==> src/rtl/mem_ctrl_pkg.sv <==
// mem_ctrl_pkg
//   Shared constants and helpers for the byte-serial memory controller:
//   load/store func3 encodings, RAM bus widths and the access-size decode.
package mem_ctrl_pkg;

  localparam logic [2:0] FUNC3_LB  = 3'b000;
  localparam logic [2:0] FUNC3_LH  = 3'b001;
  localparam logic [2:0] FUNC3_LW  = 3'b010;
  localparam logic [2:0] FUNC3_LBU = 3'b100;
  localparam logic [2:0] FUNC3_LHU = 3'b101;
  localparam logic [2:0] FUNC3_SB  = 3'b000;
  localparam logic [2:0] FUNC3_SH  = 3'b001;

  // Width of the RAM data bus and default RAM address bus.
  localparam int MEM_DATA_W = 8;
  localparam int RAM_ADDR_W = 32;

  // Number of bytes moved by an access; only func3[1:0] matters,
  // and any 1x code is a full word.
  function automatic logic [2:0] access_bytes(input logic [2:0] func3);
    logic [2:0] n;
    case (func3[1:0])
      FUNC3_SB[1:0]: n = 3'd1;
      FUNC3_SH[1:0]: n = 3'd2;
      default:       n = 3'd4;
    endcase
    return n;
  endfunction

endpackage

==> src/rtl/mem_load_ext.sv <==
// mem_load_ext
//   Combinational load-data extension. Takes the little-endian assembled
//   32-bit raw word and the load func3 and returns the sign- or
//   zero-extended result. Word (and any unlisted) codes pass through.
//   Ports:
//     i_raw   [31:0]  assembled bytes, lane 0 = lowest address
//     i_func3 [2:0]   load size/sign code
//     o_data  [31:0]  extended load data
module mem_load_ext
  import mem_ctrl_pkg::*;
(
  input  logic [31:0] i_raw,
  input  logic [2:0]  i_func3,
  output logic [31:0] o_data
);

  always_comb begin
    o_data = i_raw;
    case (i_func3)
      FUNC3_LB:  o_data = {{24{i_raw[7]}}, i_raw[7:0]};
      FUNC3_LBU: o_data = {24'd0, i_raw[7:0]};
      FUNC3_LH:  o_data = {{16{i_raw[15]}}, i_raw[15:0]};
      FUNC3_LHU: o_data = {16'd0, i_raw[15:0]};
      default:   o_data = i_raw;
    endcase
  end

endmodule

==> src/rtl/mem_ctrl.sv <==
// mem_ctrl
//   Byte-serial memory access controller. Serialises data loads/stores
//   (from stage_mem) and instruction fetches (from IF) onto one 8-bit
//   synchronous RAM port whose read data lags its address by one cycle.
//   Ports:
//     clk, rst                 clock, synchronous active-high reset
//     mem_req_i/we/func3/addr/wdata  data access request (held until done)
//     mem_done_o, mem_rdata_o  data completion pulse and extended load data
//     if_req_i, if_addr_i      fetch request (held until done)
//     if_done_o, if_inst_o     fetch completion pulse and fetched word
//     stall_req_o              pipeline freeze while a data access is pending
//     ram_addr_o/wr_o/dout_o   RAM address, write enable, write data
//     ram_din_i                RAM read data for the previous cycle's address
module mem_ctrl
  import mem_ctrl_pkg::*;
#(
  parameter int ADDR_W = RAM_ADDR_W  // must not exceed 32
)(
  input  logic                  clk,
  input  logic                  rst,
  input  logic                  mem_req_i,
  input  logic                  mem_we_i,
  input  logic [2:0]            mem_func3_i,
  input  logic [31:0]           mem_addr_i,
  input  logic [31:0]           mem_wdata_i,
  output logic                  mem_done_o,
  output logic [31:0]           mem_rdata_o,
  input  logic                  if_req_i,
  input  logic [31:0]           if_addr_i,
  output logic                  if_done_o,
  output logic [31:0]           if_inst_o,
  output logic                  stall_req_o,
  output logic [ADDR_W-1:0]     ram_addr_o,
  output logic                  ram_wr_o,
  output logic [MEM_DATA_W-1:0] ram_dout_o,
  input  logic [MEM_DATA_W-1:0] ram_din_i
);

  typedef enum logic [1:0] {ST_IDLE, ST_RD, ST_WR, ST_DONE} state_t;

  state_t            r_state, w_state_next;
  logic [2:0]        r_cnt, r_n, r_func3;
  logic              r_is_fetch;
  logic [31:0]       r_base, r_wdata, r_raw, r_rdata, r_inst;
  logic [ADDR_W-1:0] r_ram_addr;

  logic              w_acc_mem, w_acc_if;
  logic [31:0]       w_acc_addr, w_addr_next, w_raw_next, w_ext;
  logic [2:0]        w_cnt_inc;
  logic [1:0]        w_lane;

  assign w_acc_mem   = (r_state == ST_IDLE) & mem_req_i;
  assign w_acc_if    = (r_state == ST_IDLE) & ~mem_req_i & if_req_i;
  assign w_acc_addr  = w_acc_mem ? mem_addr_i : if_addr_i;
  assign w_cnt_inc   = r_cnt + 3'd1;
  assign w_addr_next = r_base + {29'd0, w_cnt_inc};
  // Read data arriving now belongs to the address issued last cycle,
  // i.e. byte lane cnt-1 (cnt=4 wraps to lane 3).
  assign w_lane      = r_cnt[1:0] - 2'd1;

  always_comb begin
    w_raw_next = r_raw;
    w_raw_next[{w_lane, 3'b000} +: 8] = ram_din_i;
  end

  mem_load_ext u_load_ext (
    .i_raw   (w_raw_next),
    .i_func3 (r_func3),
    .o_data  (w_ext)
  );

  always_ff @(posedge clk) begin
    if (rst) r_state <= ST_IDLE;
    else     r_state <= w_state_next;
  end

  always_comb begin
    w_state_next = r_state;
    case (r_state)
      ST_IDLE: begin
        if (mem_req_i)     w_state_next = mem_we_i ? ST_WR : ST_RD;
        else if (if_req_i) w_state_next = ST_RD;
      end
      // RD runs one extra count to collect the last lagging byte.
      ST_RD:   if (r_cnt == r_n)        w_state_next = ST_DONE;
      ST_WR:   if (r_cnt == r_n - 3'd1) w_state_next = ST_DONE;
      ST_DONE: w_state_next = ST_IDLE;
      default: w_state_next = ST_IDLE;
    endcase
  end

  // Control and output-visible registers.
  always_ff @(posedge clk) begin
    if (rst) begin
      r_cnt      <= '0;
      r_is_fetch <= 1'b0;
      r_ram_addr <= '0;
      r_rdata    <= '0;
      r_inst     <= '0;
    end else begin
      if (w_acc_mem | w_acc_if) begin
        r_cnt      <= '0;
        r_is_fetch <= w_acc_if;
        r_ram_addr <= w_acc_addr[ADDR_W-1:0];
      end else if (r_state == ST_RD || r_state == ST_WR) begin
        r_cnt <= w_cnt_inc;
        // Address is registered one count ahead; it freezes on the last byte.
        if (w_cnt_inc < r_n) r_ram_addr <= w_addr_next[ADDR_W-1:0];
      end
      if (r_state == ST_RD && r_cnt == r_n) begin
        if (r_is_fetch) r_inst  <= w_raw_next;
        else            r_rdata <= w_ext;
      end
    end
  end

  // Per-transaction data, meaningful only between accept and DONE.
  always_ff @(posedge clk) begin
    if (w_acc_mem | w_acc_if) begin
      r_base  <= w_acc_addr;
      r_n     <= w_acc_mem ? access_bytes(mem_func3_i) : 3'd4;
      r_func3 <= w_acc_mem ? mem_func3_i : FUNC3_LW;
      r_wdata <= mem_wdata_i;
      r_raw   <= '0;
    end else if (r_state == ST_RD && r_cnt != 3'd0) begin
      r_raw <= w_raw_next;
    end
  end

  // rst gates the strobes in the cycle it is asserted so an abort
  // takes effect before the next RAM edge.
  assign ram_wr_o    = (r_state == ST_WR) & ~rst;
  assign ram_dout_o  = (r_state == ST_WR) ? r_wdata[{r_cnt[1:0], 3'b000} +: 8] : '0;
  assign ram_addr_o  = r_ram_addr;
  assign mem_done_o  = (r_state == ST_DONE) & ~r_is_fetch & ~rst;
  assign if_done_o   = (r_state == ST_DONE) &  r_is_fetch & ~rst;
  assign mem_rdata_o = r_rdata;
  assign if_inst_o   = r_inst;
  assign stall_req_o = mem_req_i & ~mem_done_o;

endmodule
==> config.mk <==
export PLATFORM = asap7
export DESIGN_NAME = mem_ctrl
export DESIGN_NICKNAME = d
export VERILOG_FILES = /design/src/rtl/mem_ctrl_pkg.sv /design/src/rtl/mem_load_ext.sv /design/src/rtl/mem_ctrl.sv
export SDC_FILE = /design/constraint.sdc
export NUM_CORES = 1
export LEC_CHECK = 0
export BUFFER_PORTS_ARGS = -buffer_cell BUFx4_ASAP7_75t_R
export CORE_AREA = 1 1 23.6 23.8
export CORNER = BC
export CTS_BUF_LIST = BUFx4_ASAP7_75t_R BUFx8_ASAP7_75t_R BUFx16f_ASAP7_75t_R
export CTS_CLUSTER_SIZE = 10
export DETAILED_ROUTE_END_ITERATION = 7
export DIE_AREA = 0 0 24.6 24.8
export PLACE_DENSITY = 0.54
export SETUP_SLACK_MARGIN = 30.0
export SYNTH_ARGS = -nofsm -noshare
export SYNTH_HDL_FRONTEND = slang
export SYNTH_SLANG_ARGS = --single-unit
==> constraint.sdc <==
# times in ps, capacitances in fF
create_clock -name clk -period 940 [get_ports clk]
set_input_delay 94 -clock clk [delete_from_list [all_inputs] [get_ports clk]]
set_output_delay 94 -clock clk [all_outputs]
set_load 1 [all_outputs]
* Yosys cells after proc, flatten, opt, wreduce, memory -nomap -nowiden
Index checks and enable logic that the tools add are counted.
** Operators by class
- Divide/modulo/power cells :: 0
- Shift operators :: 3
- Multiply operators :: 0
- Bitwise logic cells :: 14
- Reduce and logical (&&, ||, !) cells :: 14
- Magnitude comparators :: 1
- $add $sub $neg :: 5
- Eq/ne operators :: 12
- Mux-type cells :: 14
** Operators with widths (count)
- 32-bit two-way mux :: 4
- 32-bit one-hot mux with 4 select lines :: 1
- 32-bit by 3-bit adder with 32-bit output :: 1
- 32-bit bitwise mux :: 1
- 8-bit by 7-bit variable shift with 32-bit output, first input constant :: 1
- 32-bit by 6-bit variable part select with 8-bit output :: 1
- 8-bit by 7-bit variable part select with 32-bit output :: 1
- 2-bit two-way mux :: 5
- 1-bit AND :: 9
- 8-bit two-way mux :: 1
- 2-bit one-hot mux with 4 select lines :: 1
- 5-bit negator with 7-bit output :: 1
- 3-bit equality test :: 2
- 3-bit equality test, second input constant :: 2
- 3-bit one-hot mux with 2 select lines :: 1
- 2-bit AND reduction :: 3
- 2-bit by 1-bit equality test with 1-bit output, second input constant :: 2
- 2-bit equality test, second input constant :: 2
- 2-bit logical NOT :: 2
- 2-bit inequality test, second input constant :: 2
- 1-bit inverter :: 4
- 2-bit nonzero test :: 2
- 3-bit by 1-bit adder with 3-bit output, second input constant :: 1
- 3-bit by 1-bit equality test with 1-bit output, second input constant :: 1
- 11 further kinds :: 12
** Word-level totals
- Output and inout port bits :: 108
- Memories kept :: 0
- Flip-flop bits (word level) :: 204
- Word-level logic and storage cells :: 74
- Input port bits :: 112
- ROM bits :: 0
- Memory bits (writable) :: 0
- Bits in latches :: 0

* Depth between registers and ports, before layout
Gate-level depths: netlist (run 1).
- Depth in word-level cells :: 6
- Gate-level depth with buffers :: 13

* By module
From an unflattened synthesis (run 1), not the netlist that was laid out.
** Unflattened totals
- Cell total of the unflattened synthesis :: 1214
- Area total of the unflattened synthesis :: 153.017 um2
** By module, submodules not included
- mem_ctrl :: cells each 1170, sequential area each 59.195 um2, area each 148.352 um2, times used 1
- mem_load_ext :: cells each 44, sequential area each 0.000 um2, area each 4.666 um2, times used 1

* Worst setup path after synthesis (run 1)
OpenSTA, ideal clock, no wires.
- Path type :: reg-to-reg
- From :: register r_cnt[1]
- To :: register r_ram_addr[27] (netlist: ram_addr_o[27])
- Path slack :: 567.9 ps
- Arrival :: 357.0 ps
- Required time :: 924.8 ps
- Stages on the path, launching flop included :: 14
- Period minus slack after synthesis :: 372.1 ps
- Path buffers :: 2
- Cell sequence :: DFFHQNx1 > BUFx2 > INVx1 > NAND2x1 > BUFx2 > NAND2x1 > FAx1 > FAx1 > INVx1 > OR5x1 > OR5x1 > XOR2x2 > AO221x1 > OA211x2
** Between the ends
- Cells in the longest elaborated chain, start to end :: 5
** RTL lines
- start, declared :: line mem_ctrl.sv:42 : logic [2:0] r_cnt, r_n, r_func3;
- start signal, assigned :: line mem_ctrl.sv:106 : r_cnt <= w_cnt_inc;
- 3-bit by 1-bit adder with 3-bit output (*) :: line mem_ctrl.sv:55 : assign w_cnt_inc = r_cnt + 3'd1;
- named net w_cnt_inc[1] :: line mem_ctrl.sv:49 : logic [2:0] w_cnt_inc;
- 32-bit by 3-bit adder with 32-bit output :: line mem_ctrl.sv:56 : assign w_addr_next = r_base + {29'd0, w_cnt_inc};
- 32-bit two-way mux :: line mem_ctrl.sv:108 : if (w_cnt_inc < r_n) r_ram_addr <= w_addr_next[ADDR_W-1:0];
- 32-bit two-way mux :: line mem_ctrl.sv:105 : end else if (r_state == ST_RD || r_state == ST_WR) begin
- 32-bit two-way mux :: line mem_ctrl.sv:101 : if (w_acc_mem | w_acc_if) begin
- end signal, assigned :: line mem_ctrl.sv:104 : r_ram_addr <= w_acc_addr[ADDR_W-1:0];
- end signal, assigned :: line mem_ctrl.sv:108
- end, declared :: line mem_ctrl.sv:45 : logic [ADDR_W-1:0] r_ram_addr;
Mark *: on every way through the listed nets, which the timed path passes. The rest lies on a longest branch. The select of a mux whose other input is x is not followed.
A chain may end at the register's enable or synchronous reset.

* Worst setup path after layout (run 1)
- From :: register r_cnt[0]
- To :: register r_ram_addr[27] (netlist: ram_addr_o[27])
Same word-level chain as after synthesis.

==> summary.txt, run 1 <==
routed via count - 10885
Sequential Power Share - 40.3%
first drt pass iteration count - 4
Rel. slew slack - 32.8%
Placed Area - 172 µm²
WHS - 36.9 ps
slowest cell on the critical path - DFFHQNx1
commonest non-fill, non-tap cells in the layout - 219 x BUFx4, 203 x DFFHQNx1, 174 x INVx1
post-synth top area cell - DFFHQNx1
Root Driver - BUFx8
Die Wd - 24.6 µm
CTS tree - done
top cell type's share of synthesized area - 39.2%
postcts setup bufs - 0
Post-synth ARST share - 0%
Final Skew - 7.21 ps
Area Overhead vs Synth - 19.2%
wire per inst - 2.50 µm
final net count - 1466
CTS sink count - 203
Worst-path clk slew - 9 ps
min Tclk post-route - 485 ps
Sum Neg Setup Slack - 0 ps
Gate power share - 27.7%
Worst setup EP type - register
max-cap violations - 0
Post-Syn Area - 151 µm²
reg2reg path depth - 12
# fillers - 2480
cell-internal power - 0.000811 W
syn nets - 1303
M4 WL - 302 µm
core area - 512 µm²
worst-case vdd ir drop - 0.00178 V
WP data required - 995 ps
Hold Crit Class - register to register
pin count of the biggest net entering global routing - 121
global placement routability congestion - 0.534
Post-route DRC - 0
CP Class - register to register
RSZ-0062 raised after global routing - false
H-tree level count - 1
dominant synthesized flop cell - DFFHQNx1
cell mode on critical path - INVx1
syn avg cell area - 0.127 µm²
I/O pin count - 220
Least-Margin Pin Slew - 215 ps
vias in the first global route - 10232
YS warnings - 1
post-route cell area - 180 µm²
Syn Inst Count - 1189
fraction of the cycle the final worst path needs - 51.6%
Initial Util - 29.5%
Core Rows - 84
clock power share - 32.0%
Critical Path Sink - ram_addr_o[27]
R2R Setup Slk - 455 ps
FF-to-FF End - ram_addr_o[27]
Longest Clk Path Bufs - 3
M3 WL post-DR - 1720 µm
cts hold-fix bufs - 0
status - finished clean
top fanout value on the critical path - 22
first-pass GRT wire length - 5760 µm
PwrDens - 6370 nW/µm²
routed wire length - 3800 µm
TritonCTS Buffers - 24
Net Sw Power - 0.000334 W
Final setup viols - 0
largest stage delay on the critical path - 85 ps
total grt overflow - 0
Crit path arrival time - 540 ps
Achievable Freq - 2060 MHz
DRT M2 WL - 1620 µm
Reg2Reg Launch Point - r_cnt[0]
leading cell type in the layout, fill and taps excluded - BUFx4
P_leak - 115 nW
Sw Share - 29.1%
crit path cell chain - INVx1 > AND2x2 > INVx1 > NAND2x1 > FAx1 > FAx1 > INVx1 > OR5x1 > OR5x1 > XOR2x2 > AO221x1 > OA211x2
post-route ant nets - 0
Critical Path Source Type - register
Slew Limit Fails - 0
post-synth cell types - 32
DP HPWL - 2660 µm
sequential area share after synthesis - 39.2%
GRT Total Usage - 7.41%
vias per cell - 7.16
Post-CTS Resized - 0
die height - 24.8 µm
final core utilization - 35.1%
#FFs+latches synth - 203
share of cells above drive strength 1 - 38.5%
number of port buffers - 219
DRT iter0 DRCs - 217
ANT cells - 0
top cells by area, synth - DFFHQNx1 39%, OA211x2 8.6%, AO21x1 6.7%
crit path launch - r_cnt[0]
Die ar. - 610 µm²
Hold Vio Cnt, Final - 0
worst-skew pair later-pin latency - 69 ps
-- per-layer routing --
| layer | track usage (%) | vias up | part of all wire [%] |
|---|---|---|---|
| M2 | 17.8 | 5890 | 43 |
| M6 | 0 | 2 | 0 |
| M5 | 2.00 | 2 | 3.8 |
| M3 | 14.2 | 524 | 45 |
| M4 | 2.22 | 144 | 7.9 |
| M7 | 0 | - | 0.11 |
| M1 | - | 4323 | - |
-- cells by family (layout without fill, tap and decap cells) --
group                      after synthesis  count (layout)  share of synthesized area, %
and+or+nand+nor                        333             333                          19.8
AOI/OAI and AO/OA                      358             358                          28.0
DFF                                    203             203                          39.2
xor gates and xnor gates                30              30                          3.19
adders and majority gates                2               2                         0.271
buffers and inverters                  263             426                          9.46
-- how the worst min path moves through the flow --
stage	start	depth (start not counted)	end	slack (ps)
4_1_cts	r_base[1]	1	r_base[1]	37
5_1_grt	mem_wdata_i[12]	2	r_wdata[12]	38
3_3_place_gp	r_base[1]	1	r_base[1]	36
2_1_floorplan	r_base[1]	1	r_base[1]	35
3_5_place_dp	r_base[1]	1	r_base[1]	37
6_report	r_base[1]	1	r_base[1]	37
-- Yosys cell counts (all sizes together), types with 2 or more instances --
library cell  instances
DFFHQN              203
INV                 174
AO21                116
NAND2               115
OA211               111
BUF                  89
AND2                 52
NOR2                 51
OR2                  40
AOI221               31
OA21                 31
AND3                 24
XNOR2                22
OR3                  20
AOI21                18
OR4                  18
AO221                12
OAI21                11
AOI211               10
AOI22                 9
OR5                   9
XOR2                  8
AO32                  4
OA31                  3
FA                    2
NOR3                  2
-- sequential cells by signal, indices dropped and copies added (netlist names), 3 cells and up --
| register | flops |
|---|---|
| r_base | 32 |
| ram_addr_o | 32 |
| if_inst_o | 32 |
| r_n | 3 |
| r_raw | 32 |
| r_wdata | 32 |
| mem_rdata_o | 32 |
| r_cnt | 3 |
-- final cells by class --
cell class | count | area [µm²] | share of cell area (%)
multi-input combinational | 723 | 77.4 | 43.0
sequential | 203 | 59.2 | 32.9
clock inverter | 1 | 0.117 | 0.0649
clock buffer | 25 | 7.58 | 4.22
inverter | 174 | 7.61 | 4.23
tap | 168 | 4.90 | 2.72
timing repair buffer | 226 | 23.0 | 12.8
-- power groups by stage --
stage                     combinational (W)  clock [W]  sequential (W)
final                              0.000318   0.000366        0.000461
after global routing               0.000335   0.000383        0.000465
after CTS                          0.000320   0.000372        0.000462
after detailed placement           0.000319          0        0.000469
after global placement             0.000318          0        0.000470
after floorplan                    0.000257          0        0.000454
-- through the flow --
stage | total power (W) | setup WS, ps | std cells
after floorplan | 0.000712 | 568 | 1189
after global placement | 0.000787 | 451 | 1494
after detailed placement | 0.000788 | 450 | 1494
after CTS | 0.00115 | 448 | 1520
after global routing | 0.00118 | 429 | 1520
final | 0.00115 | 455 | 1520
-- critical path, delay by kind of cell (launching register included) --
kind                     cells  cell delay, ps
buffers and inverters        3              96
flip-flops                   1              85
AND/OR/NAND/NOR              4             148
AO/OA/AOI/OAI                2              37
XOR/XNOR                     1              25
adder cells (fa/ha/maj)      2              73
Power figures use the tool's default switching activity.
==> run 2: changes to the inputs <==
--- a/config.mk
+++ b/config.mk
@@ -5,14 +5,15 @@
 export SDC_FILE = /design/constraint.sdc
 export NUM_CORES = 1
 export LEC_CHECK = 0
+export ABC_AREA = 1
 export BUFFER_PORTS_ARGS = -buffer_cell BUFx4_ASAP7_75t_R
-export CORE_AREA = 1 1 23.6 23.8
+export CORE_AREA = 1 1 24.8 25
 export CORNER = BC
 export CTS_BUF_LIST = BUFx4_ASAP7_75t_R BUFx8_ASAP7_75t_R BUFx16f_ASAP7_75t_R
 export CTS_CLUSTER_SIZE = 10
 export DETAILED_ROUTE_END_ITERATION = 7
-export DIE_AREA = 0 0 24.6 24.8
-export PLACE_DENSITY = 0.54
+export DIE_AREA = 0 0 25.8 26
+export PLACE_DENSITY = 0.55
 export SETUP_SLACK_MARGIN = 30.0
 export SYNTH_ARGS = -nofsm -noshare
 export SYNTH_HDL_FRONTEND = slang
==> constraint.sdc (replaced) <==
# times in ps, capacitances in fF
create_clock -name clk -period 402 [get_ports clk]
set_input_delay 40.2 -clock clk [delete_from_list [all_inputs] [get_ports clk]]
set_output_delay 40.2 -clock clk [all_outputs]
set_load 1 [all_outputs]
==> run 2 against run 1 <==
Against the previous run:
- sequential cell count did not move
- first-iteration DRC count fell by 28%
- clock skew decreased by 0.30 ps
- critical path depth is 2 higher
- cell area grew 13%
- maximum frequency is 45% higher
- worst hold slack worse by 33 ps
- wire length up 9.2%
- critical path type unchanged
- largest power group is now combinational logic
==> summary.txt, run 2 <==
final net count - 1774
adder-cell area share of the yosys netlist - 0.244%
Non-Filler Instances - 1836
Reg2Reg Launch Point - r_cnt[0]
FF-to-FF End - ram_addr_o[13]
xor and xnor fraction of the mapped netlist area - 0.766%
slowest cell on the critical path - DFFHQNx1
Critical Path Source Type - register
Final setup viols - 0
min Tclk post-route - 335 ps
vias in the first global route - 11690
cell mode on critical path - NOR2x1
worst-case vdd ir drop - 0.00604 V
crit path cell chain - INVx3 > NOR2x2 > INVx2 > NAND2x1 > FAx1 > FAx1 > NAND3x1 > NOR2x1 > AND2x2 > NAND2x1 > NOR2x1 > NOR2x1 > NOR2x1 > NOR2x1
CP Buf/Inv Count - 2
TritonCTS Buffers - 24
post-route ant nets - 0
Cells after DPL - 1742
Crit path arrival time - 392 ps
ANT cells - 0
YS warnings - 1
Post-CTS Resized - 0
P_leak - 129 nW
FF/Latch Area - 59.2 µm²
Achievable Freq - 2990 MHz
Least-Margin Pin Slew - 166 ps
top fanout value on the critical path - 9
first drt pass iteration count - 4
fraction of the cycle the final worst path needs - 83.3%
status - finished clean
Simple-Gate Fraction of Synth Area - 30.3%
WP data required - 459 ps
top cell type's share of synthesized area - 35.4%
setup slack after placement - 68.7 ps
Worst setup EP type - register
routed wire length - 4150 µm
top cells by area, synth - DFFHQNx1 35%, NAND2x1 13%, NOR2x1 8.5%
PwrDens - 21700 nW/µm²
sequential area share after synthesis - 35.4%
CTS sink count - 203
routed via count - 12028
Hold Crit Class - input port to register
commonest non-fill, non-tap cells in the layout - 248 x NAND2x1, 219 x BUFx4, 203 x DFFHQNx1
cts hold-fix bufs - 68
Crit path max-delay family - simple AND/OR/NAND/NOR gates
Die Wd - 25.8 µm
GRT Total Usage - 7.41%
Area Overhead vs Synth - 21.2%
DRT iter0 DRCs - 156
Worst-path clk slew - 9 ps
vias per cell - 6.55
HP Start - if_addr_i[1]
CTS tree - done
post-synth top area cell - DFFHQNx1
I/O pin count - 220
RSZ-0062 raised after global routing - false
Initial Util - 29.7%
M3 WL post-DR - 1910 µm
Hold Path End - r_base[1]
core area - 565 µm²
Die ar. - 671 µm²
number of port buffers - 219
post-synth cell types - 34
CP Class - register to register
largest stage delay on the critical path - 42 ps
pin count of the biggest net entering global routing - 51
total grt overflow - 0
Sum Neg Setup Slack - 0 ps
Post-Syn Area - 167 µm²
R2R Setup Slk - 67 ps
Final Skew - 6.91 ps
postcts setup bufs - 0
Syn Inst Count - 1408
fin worst setup slack - 67.0 ps
syn avg cell area - 0.119 µm²
DRT M2 WL - 1810 µm
Slew Limit Fails - 0
dominant synthesized flop cell - DFFHQNx1
M4 WL - 271 µm
final core utilization - 35.9%
first-pass GRT wire length - 6330 µm
reg2reg path depth - 14
worst-skew pair later-pin latency - 69 ps
share of cells above drive strength 1 - 30.4%
Longest Clk Path Bufs - 3
Rel. slew slack - 48.1%
largest family of logic cells by synthesized area - simple AND/OR/NAND/NOR gates
Compound-Gate Fraction of Synth Area - 24.4%
syn nets - 1522
die height - 26 µm
#FFs+latches synth - 203
count leader, synth - NAND2x1
hold path depth - 4
max-cap violations - 0
global placement routability congestion - 0.553
Hold Vio Cnt, Final - 0
wire per inst - 2.26 µm
Post-synth ARST share - 0%
leading cell type in the layout, fill and taps excluded - NAND2x1
Root Driver - BUFx8
DP HPWL - 3040 µm
Core Rows - 88
Multi-input gate area - 93.4 µm²
# fillers - 2738
Post-synth top cells - 248 x NAND2x1, 203 x DFFHQNx1, 179 x INVx1, 163 x NOR2x1, 130 x AO21x1
H-tree level count - 1
Post-route DRC - 0
[run 2: per-stage QoR]
stage	area [µm²]	total power (W)	hold slack (ps)
6_report	203	0.00441	4.19
3_3_place_gp	190	0.00355	35.4
3_5_place_dp	190	0.00356	35.2
4_1_cts	203	0.00444	0.926
5_1_grt	203	0.00458	0.112
2_1_floorplan	167	0.00323	34.0
[run 2: metal layers]
layer | track usage, % | part of all wire, % | up-vias
M5 | 1.90 | 4.0 | 0
M3 | 14.6 | 46 | 495
M2 | 17.5 | 44 | 6443
M4 | 2.08 | 6.5 | 142
M7 | 0 | 0 | -
M6 | 0 | 0 | 0
M1 | - | - | 4948
[run 2: kinds of logic after synthesis]
| kind of cell | count (synthesis) |
|---|---|
| buf+inv | 266 |
| flops | 203 |
| compound gates | 379 |
| simple gates | 550 |
| xor+xnor | 8 |
| fa+ha+maj | 2 |
[run 2: cell type report]
| cell class | instances | area share (%) |
|---|---|---|
| clock inverters | 1 | 0.0575 |
| inverters | 186 | 4.11 |
| well taps | 176 | 2.53 |
| repair buffers | 306 | 14.4 |
| clock buffers | 25 | 3.74 |
| multi-input cells | 939 | 46.0 |
| flip-flops and latches | 203 | 29.2 |
[run 2: worst max-delay path by stage]
stage	from	to	cells after the start
final	r_cnt[0]	ram_addr_o[13]	14
after floorplan	r_cnt[0]	ram_addr_o[13]	16
after global routing	r_cnt[0]	ram_addr_o[13]	14
after global placement	r_cnt[0]	ram_addr_o[13]	14
after detailed placement	r_cnt[0]	ram_addr_o[13]	14
after CTS	r_cnt[0]	ram_addr_o[13]	14
[run 2: report_power, final]
group / leakage [nW] / total (W) / internal (W) / switching (W)
Clock: 7.73 / 0.000858 / 0.000535 / 0.000323
Combinational: 88.2 / 0.00210 / 0.000927 / 0.00117
Sequential: 32.7 / 0.00145 / 0.00124 / 0.000211
Total: 129 / 0.00441 / 0.00270 / 0.00171
[run 2: worst min-delay path: cells and delay by family]
| family | cells | cell delay [ps] |
|---|---|---|
| buffers and inverters | 1 | 16 |
| AO/OA/AOI/OAI | 3 | 28 |
==> run 3: changes to the inputs <==
--- a/config.mk
+++ b/config.mk
@@ -13,7 +13,7 @@
 export CTS_CLUSTER_SIZE = 10
 export DETAILED_ROUTE_END_ITERATION = 7
 export DIE_AREA = 0 0 25.8 26
-export PLACE_DENSITY = 0.55
+export PLACE_DENSITY = 0.53
 export SETUP_SLACK_MARGIN = 30.0
 export SYNTH_ARGS = -nofsm -noshare
 export SYNTH_HDL_FRONTEND = slang
==> constraint.sdc (replaced) <==
# times in ps, capacitances in fF
create_clock -name clk -period 320 [get_ports clk]
set_input_delay 32 -clock clk [delete_from_list [all_inputs] [get_ports clk]]
set_output_delay 32 -clock clk [all_outputs]
set_load 1 [all_outputs]
==> run 3 against run 2 <==
Against the previous run:
- count of clock-buffer cells in the layout decreased by 1
- total power increased by 30%
- first-iteration DRC count decreased by 19%
- sequential share of layout area decreased by 1.2 points
==> summary.txt, run 3 (same netlist as run 2, synthesis figures left out) <==
vias in the first global route - 11867
Initial Util - 29.7%
DP HPWL - 3160 µm
share of cells above drive strength 1 - 34.9%
first drt pass iteration count - 4
RSZ-0062 raised after global routing - false
crit path cell chain - BUFx6f > NOR2x2 > BUFx6f > INVx4 > OAI22x1 > OA21x2 > BUFx4
TritonCTS Buffers - 24
min Tclk post-route - 280 ps
core area - 565 µm²
Die Wd - 25.8 µm
CP Class - register to primary output
DRT iter0 DRCs - 126
Worst-path clk slew - 9 ps
cell mode on critical path - BUFx6f
PwrDens - 27100 nW/µm²
M4 WL - 328 µm
total grt overflow - 0
final net count - 1871
Final Skew - 8.10 ps
Die ar. - 671 µm²
largest stage delay on the critical path - 51 ps
Core Rows - 88
Critical Path Source Type - register
fin worst setup slack - 40.5 ps
H-tree level count - 1
WP data required - 288 ps
pin count of the biggest net entering global routing - 68
Rel. slew slack - 40.8%
# fillers - 2786
DRT M2 WL - 1950 µm
I/O pin count - 220
top fanout value on the critical path - 17
first-pass GRT wire length - 6570 µm
CTS sink count - 203
leading cell type in the layout, fill and taps excluded - NAND2x1
Non-Filler Instances - 1933
status - finished clean
P_leak - 136 nW
wire per inst - 2.25 µm
Longest Clk Path Bufs - 3
max-cap violations - 0
Sum Neg Setup Slack - 0 ps
slowest cell on the critical path - DFFHQNx2
commonest non-fill, non-tap cells in the layout - 246 x NAND2x1, 219 x BUFx4, 201 x DFFHQNx1
setup slack after placement - 14.8 ps
routed via count - 12543
ANT cells - 0
Final setup viols - 0
global placement routability congestion - 0.550
vias per cell - 6.49
GRT Total Usage - 7.72%
Area Overhead vs Synth - 26.5%
Multi-input gate area - 94.1 µm²
Least-Margin Pin Slew - 189 ps
Slew Limit Fails - 0
Placed Area - 192 µm²
worst-case vdd ir drop - 0.00804 V
Achievable Freq - 3580 MHz
FF/Latch Area - 59.2 µm²
Worst setup EP type - primary output
number of port buffers - 219
Root Driver - BUFx8
Hold Vio Cnt, Final - 0
die height - 26 µm
Cells after DPL - 1751
Crit path arrival time - 248 ps
CTS tree - done
routed wire length - 4350 µm
worst-skew pair later-pin latency - 71 ps
post-route ant nets - 0
Post-route DRC - 0
fraction of the cycle the final worst path needs - 87.4%
post-route cell area - 212 µm²
Hold Crit Class - input port to register
M3 WL post-DR - 1920 µm
[run 3: cell types whose count changed in the layout (fill, tap and decap cells not counted), sizes merged]
cell	previous run	this run
BUF	331	427
CKINVDC	0	1
[run 3: timing repair]
item / in CTS / in global routing
setup buffers: 3 / 10
resized for setup: 8 / 4
setup endpoints to repair: 20 / 17
hold endpoints to repair: 76 / 1
pin swaps: 2 / 3
hold buffers: 142 / 1
[run 3: layout make-up]
type                       count  share of cell area (%)
clock buffer                  24                    3.43
inverter                     186                    4.00
clock inverter                 2                   0.234
timing repair buffer         403                    17.5
sequential                   203                    28.0
multi-input combinational    939                    44.4
tap                          176                    2.42
[run 3: worst paths after layout]
check / from / to / slack [ps] / cells past startpoint
worst max-delay path: r_cnt[0] / ram_dout_o[1] / 40 / 7
worst min-delay path: rst / if_inst_o[28] / 0.3 / 3
worst max register to register: r_cnt[0] / ram_addr_o[20] / 42 / 14
worst min register to register: r_base[1] / r_base[1] / 35 / 1
[run 3: worst max-delay path, delay by kind of cell, from the launching register on]
| kind | cells | cell delay (ps) |
|---|---|---|
| buf+inv | 4 | 71 |
| simple gates | 1 | 11 |
| compound gates | 2 | 37 |
| flops | 1 | 51 |
[run 3: metrics by stage]
stage               power (W)  utilization (%)  hold slack (ps)
finish                0.00574             37.5            0.335
global route          0.00596             37.5            0.627
CTS                   0.00575             37.3           0.0476
detailed placement    0.00453             34.0             35.0
global placement      0.00452             34.0             34.9
floorplan             0.00408                -             34.0
[run 3: where the power goes]
part	switching (W)	internal [W]	leakage, nW
sequential	0.000270	0.00156	32.7
clock	0.000419	0.000653	7.61
combinational	0.00154	0.00130	95.8
[run 3: layer usage]
| metal | GRT usage, % | up-vias | share of wire, % |
|---|---|---|---|
| M1 | - | 5138 | - |
| M2 | 19.1 | 6764 | 45 |
| M3 | 14.6 | 514 | 44 |
| M4 | 2.32 | 127 | 7.5 |
| M5 | 1.66 | 0 | 3.4 |
| M6 | 0 | 0 | 0 |
| M7 | 0 | - | 0 |
